<file path="config.mk">
export PLATFORM = ihp-sg13g2
export DESIGN_NAME = dmem_arbiter
export DESIGN_NICKNAME = d
export VERILOG_FILES = /design/src/rtl/dmem_arbiter.sv
export SDC_FILE = /design/constraint.sdc
export NUM_CORES = 1
export LEC_CHECK = 0
export BUFFER_PORTS_ARGS = -buffer_cell sg13g2_buf_2
export CORE_ASPECT_RATIO = 0.6
export CORE_UTILIZATION = 47
export DETAILED_ROUTE_END_ITERATION = 12
export PLACE_DENSITY = 0.94
export SKIP_LAST_GASP = 1
export SYNTH_ARGS = -nofsm -noshare
export SYNTH_HDL_FRONTEND = slang
export SYNTH_SLANG_ARGS = --single-unit
</file>
<file path="constraint.sdc">
create_clock -name clk_i -period 1.2 [get_ports clk_i]
set_clock_uncertainty 0.05 [all_clocks]
set_input_delay 0.18 -clock clk_i [delete_from_list [all_inputs] [get_ports clk_i]]
set_output_delay 0.18 -clock clk_i [all_outputs]
set_load 0.01 [all_outputs]
</file>
<file path="src/rtl/dmem_arbiter.sv">
`default_nettype none
// ============================================================================
// dmem_arbiter : round-robin arbiter of core and loader onto data-memory port A
// Revision     : 1.0
// ============================================================================
module dmem_arbiter #(
    parameter int AW     = 32,
    parameter int DW     = 32,
    parameter int DEPTH  = 16384,
    parameter int RD_LAT = 1
) (
    input  logic                     clk_i,
    input  logic                     rstn_i,
    input  logic [1:0]               req_i,
    input  logic [1:0][DW/8-1:0]     we_i,
    input  logic [1:0][AW-1:0]       addr_i,
    input  logic [1:0][DW-1:0]       wdata_i,
    output logic [1:0]               gnt_o,
    output logic [1:0]               rvalid_o,
    output logic [DW-1:0]            rdata_o,
    output logic                     err_o,
    output logic [DW/8-1:0]          mem_we_o,
    output logic [AW-1:0]            mem_addr_o,
    output logic [DW-1:0]            mem_din_o,
    input  logic [DW-1:0]            mem_dout_i
);

    // One past the last valid byte address; one bit wider than AW so it never wraps.
    localparam logic [AW:0] C_LIMIT = (AW+1)'(longint'(DEPTH) * longint'(DW / 8));

    typedef struct packed {
        logic valid;
        logic id;
        logic is_read;
        logic err;
    } rsp_t;

    logic                   prio_q, prio_d;
    logic [AW-1:0]          addr_hold_q, addr_hold_d;
    logic [DW-1:0]          din_hold_q, din_hold_d;
    rsp_t [RD_LAT-1:0]      pipe_q;
    rsp_t                   rsp_d;
    rsp_t                   rsp_tail;
    logic                   sel;
    logic                   any_gnt;
    logic                   oor;
    logic                   out_valid;

    always_comb begin
        gnt_o       = 2'b00;
        sel         = 1'b0;
        if (rstn_i) begin
            case (req_i)
                2'b01:   begin gnt_o = 2'b01; sel = 1'b0;   end
                2'b10:   begin gnt_o = 2'b10; sel = 1'b1;   end
                2'b11:   begin gnt_o = prio_q ? 2'b10 : 2'b01; sel = prio_q; end
                default: begin gnt_o = 2'b00; sel = 1'b0;   end
            endcase
        end
        any_gnt     = |gnt_o;
        oor         = ({1'b0, addr_i[sel]} >= C_LIMIT);

        // Outside a grant the BRAM address/data stay parked on the last access.
        addr_hold_d = any_gnt ? addr_i[sel]  : addr_hold_q;
        din_hold_d  = any_gnt ? wdata_i[sel] : din_hold_q;
        mem_addr_o  = addr_hold_d;
        mem_din_o   = din_hold_d;
        mem_we_o    = (any_gnt && !oor) ? we_i[sel] : '0;
        prio_d      = any_gnt ? ~sel : prio_q;

        rsp_d.valid   = any_gnt;
        rsp_d.id      = sel;
        rsp_d.is_read = (we_i[sel] == '0);
        rsp_d.err     = oor;
    end

    always_ff @(posedge clk_i) begin
        if (!rstn_i) begin
            prio_q      <= 1'b0;
            addr_hold_q <= '0;
            din_hold_q  <= '0;
            pipe_q      <= '0;
        end else begin
            prio_q      <= prio_d;
            addr_hold_q <= addr_hold_d;
            din_hold_q  <= din_hold_d;
            pipe_q[0]   <= rsp_d;
            for (int i = 1; i < RD_LAT; i++) begin
                pipe_q[i] <= pipe_q[i-1];
            end
        end
    end

    // Responses are suppressed while reset is held so nothing in flight leaks out.
    always_comb begin
        rsp_tail  = pipe_q[RD_LAT-1];
        out_valid = rsp_tail.valid & rstn_i;
        rvalid_o  = 2'b00;
        if (out_valid) begin
            rvalid_o = rsp_tail.id ? 2'b10 : 2'b01;
        end
        err_o     = out_valid & rsp_tail.err;
        rdata_o   = (out_valid && rsp_tail.is_read && !rsp_tail.err) ? mem_dout_i : '0;
    end

endmodule
`default_nettype wire

</file>
==> results of run 1 <==
==> registers in the layout, summed over array words and instances, names as in the netlist <==
name / cells
prio_q: 1
pipe_q: 4
addr_hold_q: 32
din_hold_q: 32
==> report_power, final <==
| group | total, mW | switching (mW) | internal [mW] |
|---|---|---|---|
| Combinational | 1.58 | 0.776 | 0.803 |
| Clock | 2.88 | 0.862 | 2.02 |
| Sequential | 3.36 | 0.0413 | 3.32 |
| Total | 7.82 | 1.68 | 6.14 |
==> stage by stage <==
stage | hold slack (ns) | total power, mW | utilization
2_1_floorplan | 0.289 | 3.91 | -
3_3_place_gp | 0.311 | 4.50 | 0.709
3_5_place_dp | 0.310 | 4.54 | 0.709
4_1_cts | 0.145 | 7.63 | 0.834
5_1_grt | 0.167 | 8.05 | 0.848
6_report | 0.164 | 7.82 | 0.848
==> logic make-up after synthesis <==
group / synth area share
AO/OA/AOI/OAI: 0.113
buffers and inverters: 0.155
flip-flops: 0.431
multiplexers: 0.00231
other: 0.000926
AND/OR/NAND/NOR: 0.297
==> critical path, cell delays in order (launching register included) <==
cell and delay (ns):
dfrbpq_2 0.21, nand2_2 0.05, and3_2 0.11, buf_8 0.10, buf_8 0.09, a221oi_1 0.22, buf_1 0.12, buf_1 0.09
buf_1 0.08, buf_1 0.08, buf_1 0.07, buf_1 0.07, and2_1 0.08
==> per-layer routing <==
layer   track usage  vias up  share of wire  wire length [um]
Metal4       0.0214       25           0.14              4780
Metal3        0.213      615           0.38             13100
Metal5            0        -         0.0023                78
Metal1            -     2895              -                 -
Metal2        0.413     3055           0.48             16300
==> path summary, 6_finish.rpt <==
path              startpoint         endpoint  cells after the start
max                   prio_q  addr_hold_q[14]                     12
min               addr_i[24]  addr_hold_q[24]                      4
max reg2reg           prio_q  addr_hold_q[14]                     12
min reg2reg  addr_hold_q[28]  addr_hold_q[28]                      2
==> cell type report <==
type                            count  area, sq um
Timing Repair Buffer              517         5170
Multi-Input combinational cell    317         3430
Sequential cell                    69         3380
Fill cell                         552         2490
Clock buffer                       17          749
Inverter                          100          546
Tie cell                           69          501
Clock inverter                     11         59.9
==> placed cells by master, fill, tap and decap left out <==
| cell type | count |
|---|---|
| dfrbpq_1 | 67 |
| and2_1 | 100 |
| nand2b_2 | 1 |
| o21ai_1 | 21 |
| buf_8 | 34 |
| nand3_1 | 36 |
| and3_1 | 20 |
| and4_2 | 1 |
| nand2_1 | 6 |
| nor2b_2 | 1 |
| inv_1 | 110 |
| nor4_1 | 10 |
| mux2_1 | 1 |
| tiehi | 69 |
| nand2_2 | 3 |
| nor3_2 | 24 |
| buf_16 | 23 |
| buf_2 | 309 |
| nor2_1 | 1 |
| buf_1 | 161 |
| nand4_1 | 1 |
| or2_1 | 1 |
| a221oi_1 | 48 |
| dfrbpq_2 | 2 |
| inv_2 | 1 |
| nor3_1 | 25 |
| buf_4 | 7 |
| nand2b_1 | 16 |
| and3_2 | 1 |
==> what timing repair did <==
action,CTS,global route
setup buffers,105,46
pin swaps,104,32
endpoints found under the setup margin,120,147
gates resized for setup,59,55
==> flow_summary.toml, run 1 <==
[flow_run]
max_cap_violations = 0

[floorplanning]
die_x_um = 202
core_area_sq_mm = 0.0163
die_area_sq_mm = 0.0272
fp-row-count = 26
ios = 277
nWellTaps = 0
initial_utilization = 0.480
die_h_um = 135

[sta]
tightest_slew_ns = 0.269
rsz0062_at_grt = "yes"
setup_tns_ns = -19.81
slew_viol_final = 0
max_freq_mhz = 655
timing.final.crit_share = 1.27
fin_crit_ns = 1.53
setup_viol = 118
slew_headroom = 0.893
fin_ws_ns = -0.327
drv_fanout = 1
finalHoldViolCount = 0

[layout]
instances_no_fill = 1100
final_nets = 1263
drive_above_1_share = 0.370
diodes = 0
postLayoutCellArea_sq_mm = 0.0138
syn2layout_area_growth_pct = 76.5

[placement]
io_buffers = 276
pre_cts_ws_ns = -0.146
hpwlAfterDp_um = 20900
place_area_sq_mm = 0.0116
dp_cells = 987
gp_congestion = 0.608

[clock_network]
cts_tree = "built"
clk_path_buf_depth = 2
clock_sinks = 69
insertion_delay_ns = 0.29
cts_made_buffers = 17
cts_hold_buf = 0
path_clk_slew_ns = 0.03
cts_root_buf = "buf_8"
cts_max_level = 4

[synth]
yosysMostFrequentCell = "and2_1"
synth_area_leader_cell = "dfrbpq_1"
yosysWarnings = 1
yosysUniqueCellTypes = 24
syn_inst = 534
syn_area_sq_mm = 0.00784
synthTopCellsByArea = "dfrbpq_1, and2_1, a221oi_1, inv_1, nor3_1"
synth.avg_cell_area_sq_um = 14.7
ys_top_cells_by_count = "and2_1, inv_1, dfrbpq_1"
ys_seq_area_frac = 0.431
synth.top_cell.area_share = 0.431
synth_flop_cell = "dfrbpq_1"
ys_seq_elements = 69

[worst_setup_path]
setup.worst_path.end_class = "flip-flop"
worstSetupPathType = "reg -> reg"
cp_max_fo = 8
cp.required_ns = 1.33
worstPathArrival_ns = 1.65
critPathLaunchType = "flip-flop"
r2r_slack_ns = -0.33

[route]
drc = 0
wire_per_inst_um = 31.2
drt_first_iter_violations = 693
dr.pass1.iters = 5
vias = 6590
drt_wl_total_um = 34300
routed_via_density = 5.99
drtAntennaViolNets = 0

[global_routing]
grt_max_degree = 17
grt.total_usage = 0.154
antenna_found_initial = 0
grt_pass1_wl_um = 46700
overflow = 0
grt_pass1_vias = 6248

[status]
failed_checks = "max-fanout violations, negative setup slack"
outcome = "complete, but fails checks"

[power_and_ir_drop]
ir_drop_uv = 14700
leakagePower_nw = 304
power.density_mw_per_mm2 = 565

[min_path]
holdCritPathClass = "in -> reg"
No activity file was read; power rests on OpenSTA's default activity.
==> run 2, diff against run 1 <==
Settings changed: CAP_MARGIN set to 15.
Clock period 1.2 ns to 1.5 ns, I/O delays scaled along.
==> flow_summary.toml, run 2 (synthesized netlist as in run 1, its figures left out) <==
[worst_setup_path]
reg2regPathDepth = 12
cpLargestDelayFamily = "simple AND/OR/NAND/NOR gates"
cp.required_ns = 1.22
slowest_stage = "dfrbpq_2"
worstSetupPathType = "reg -> out"
path_buf_inv = 3
cp_max_fo = 5
critPathLaunchType = "flip-flop"
worstPathArrival_ns = 1.25
max_stage_delay_ns = 0.20
regToRegEndpoint = "din_hold_q[4]"
r2r_slack_ns = 0.02
regToRegStartpoint = "prio_q"
setup.worst_path.end_class = "output port"
worstPathCellList = "nor2b_2 > buf_8 > buf_16 > o21ai_1 > nand3_1 > and2_1 > buf_2"

[layout]
diodes = 0
instances_no_fill = 1003
mostFrequentLayoutCells = "buf_2, inv_1, and2_1, buf_1, tiehi"
fin_util = 0.765
reg_top3 = "addr_hold_q x32, din_hold_q x32, pipe_q x4"
final_nets = 1166
syn2layout_area_growth_pct = 59.4
postLayoutCellArea_sq_mm = 0.0125
drive_above_1_share = 0.348
final_common_cell = "buf_2"

[floorplanning]
fp-row-count = 26
nWellTaps = 0
core_area_sq_mm = 0.0163
initial_utilization = 0.480
ios = 277
die_area_sq_mm = 0.0272
die_x_um = 202
die_h_um = 135

[placement]
io_buffers = 276
gp_congestion = 0.606
pre_cts_ws_ns = 0.0478
hpwlAfterDp_um = 19800
dp_cells = 906
place_area_sq_mm = 0.0109

[global_routing]
grt.total_usage = 0.116
grt_pass1_wl_um = 36000
antenna_found_initial = 0
overflow = 0
grt_max_degree = 17
grt_pass1_vias = 5255

[route]
vias = 5362
drt_wl_total_um = 26000
wire_per_inst_um = 25.9
drt_first_iter_violations = 529
dr.pass1.iters = 6
drtAntennaViolNets = 0
drc = 0
routed_via_density = 5.35

[power_and_ir_drop]
sw_frac_of_total = 0.198
power.density_mw_per_mm2 = 476
pwr-share-clk = 0.382
seqPwrFrac = 0.450
p_comb_frac = 0.168
internal_power_mw = 4.77
p_switching_mw = 1.18
leakagePower_nw = 348
ir_drop_uv = 6880

[sta]
fin_crit_ns = 1.53
rsz0062_at_grt = "yes"
setup_viol = 7
tightest_slew_ns = 0.250
timing.final.crit_share = 1.02
slew_viol_final = 0
slew_headroom = 0.900
fin_ws_ns = -0.0260
drv_fanout = 1
finalHoldViolCount = 0
max_freq_mhz = 655

[clock_network]
cts_made_buffers = 17
clock_sinks = 69
cts_max_level = 4
cts_hold_buf = 0
cts_tree = "built"
path_clk_slew_ns = 0.03
clk_path_buf_depth = 2
insertion_delay_ns = 0.29
cts_root_buf = "buf_8"

[status]
failed_checks = "max-fanout violations, negative setup slack"
outcome = "complete, but fails checks"

[min_path]
holdCritPathClass = "in -> reg"
worstHoldStart = "wdata_i[31]"
holdPathEnd = "din_hold_q[31]"
whs_path_depth = 4

[flow_run]
max_cap_violations = 0
[run 2: layout make-up]
class | instances | area (sq um)
sequential | 69 | 3380
fill | 719 | 3830
clock buffer | 17 | 749
timing repair buffer | 420 | 3990
multi-input combinational | 317 | 3260
inverter | 100 | 546
tie | 69 | 501
clock inverter | 11 | 59.9
[run 2: metrics by stage]
stage	TNS, ns	hold WS (ns)	power (mW)
after global routing	-1.69	0.134	6.15
after floorplan	0	0.295	3.13
final	-0.0903	0.153	5.95
after detailed placement	0	0.311	3.53
after CTS	-0.00561	0.135	5.87
after global placement	0	0.307	3.51
[run 2: timing repair]
| action | in CTS | in global routing |
|---|---|---|
| endpoints found under the setup margin | 71 | 93 |
| pin swaps | 40 | 25 |
| setup buffers | 38 | 37 |
| gates resized for setup | 20 | 36 |
[run 2: power by group through the flow]
| stage | registers [mW] | clock network (mW) | logic (mW) |
|---|---|---|---|
| final | 2.68 | 2.27 | 0.998 |
| after global routing | 2.69 | 2.38 | 1.08 |
| after CTS | 2.68 | 2.30 | 0.890 |
| after detailed placement | 2.70 | 0 | 0.833 |
| after global placement | 2.69 | 0 | 0.816 |
| after floorplan | 2.69 | 0 | 0.442 |
[run 2: worst max path at each step]
| stage | end | cells past startpoint | startpoint | slack [ns] |
|---|---|---|---|---|
| floorplan | mem_addr_o[22] | 7 | rstn_i | 0.41 |
| global placement | mem_addr_o[13] | 7 | req_i[0] | 0.05 |
| detailed placement | mem_din_o[4] | 7 | req_i[0] | 0.05 |
| CTS | mem_din_o[0] | 6 | prio_q | -0.004 |
| global route | mem_din_o[29] | 6 | prio_q | -0.11 |
| finish | mem_addr_o[18] | 7 | prio_q | -0.03 |
[run 2: worst min-delay path, stage by stage]
cell	delay, ns
buf_2	0.06
inv_1	0.03
a221oi_1	0.08
and2_1	0.07
[run 2: metal layers]
layer | up-vias | routed length [um] | track usage
Metal1 | 2696 | - | -
Metal2 | 2445 | 13000 | 0.281
Metal3 | 217 | 11600 | 0.195
Metal4 | 4 | 1400 | 0
Metal5 | - | 12 | 0
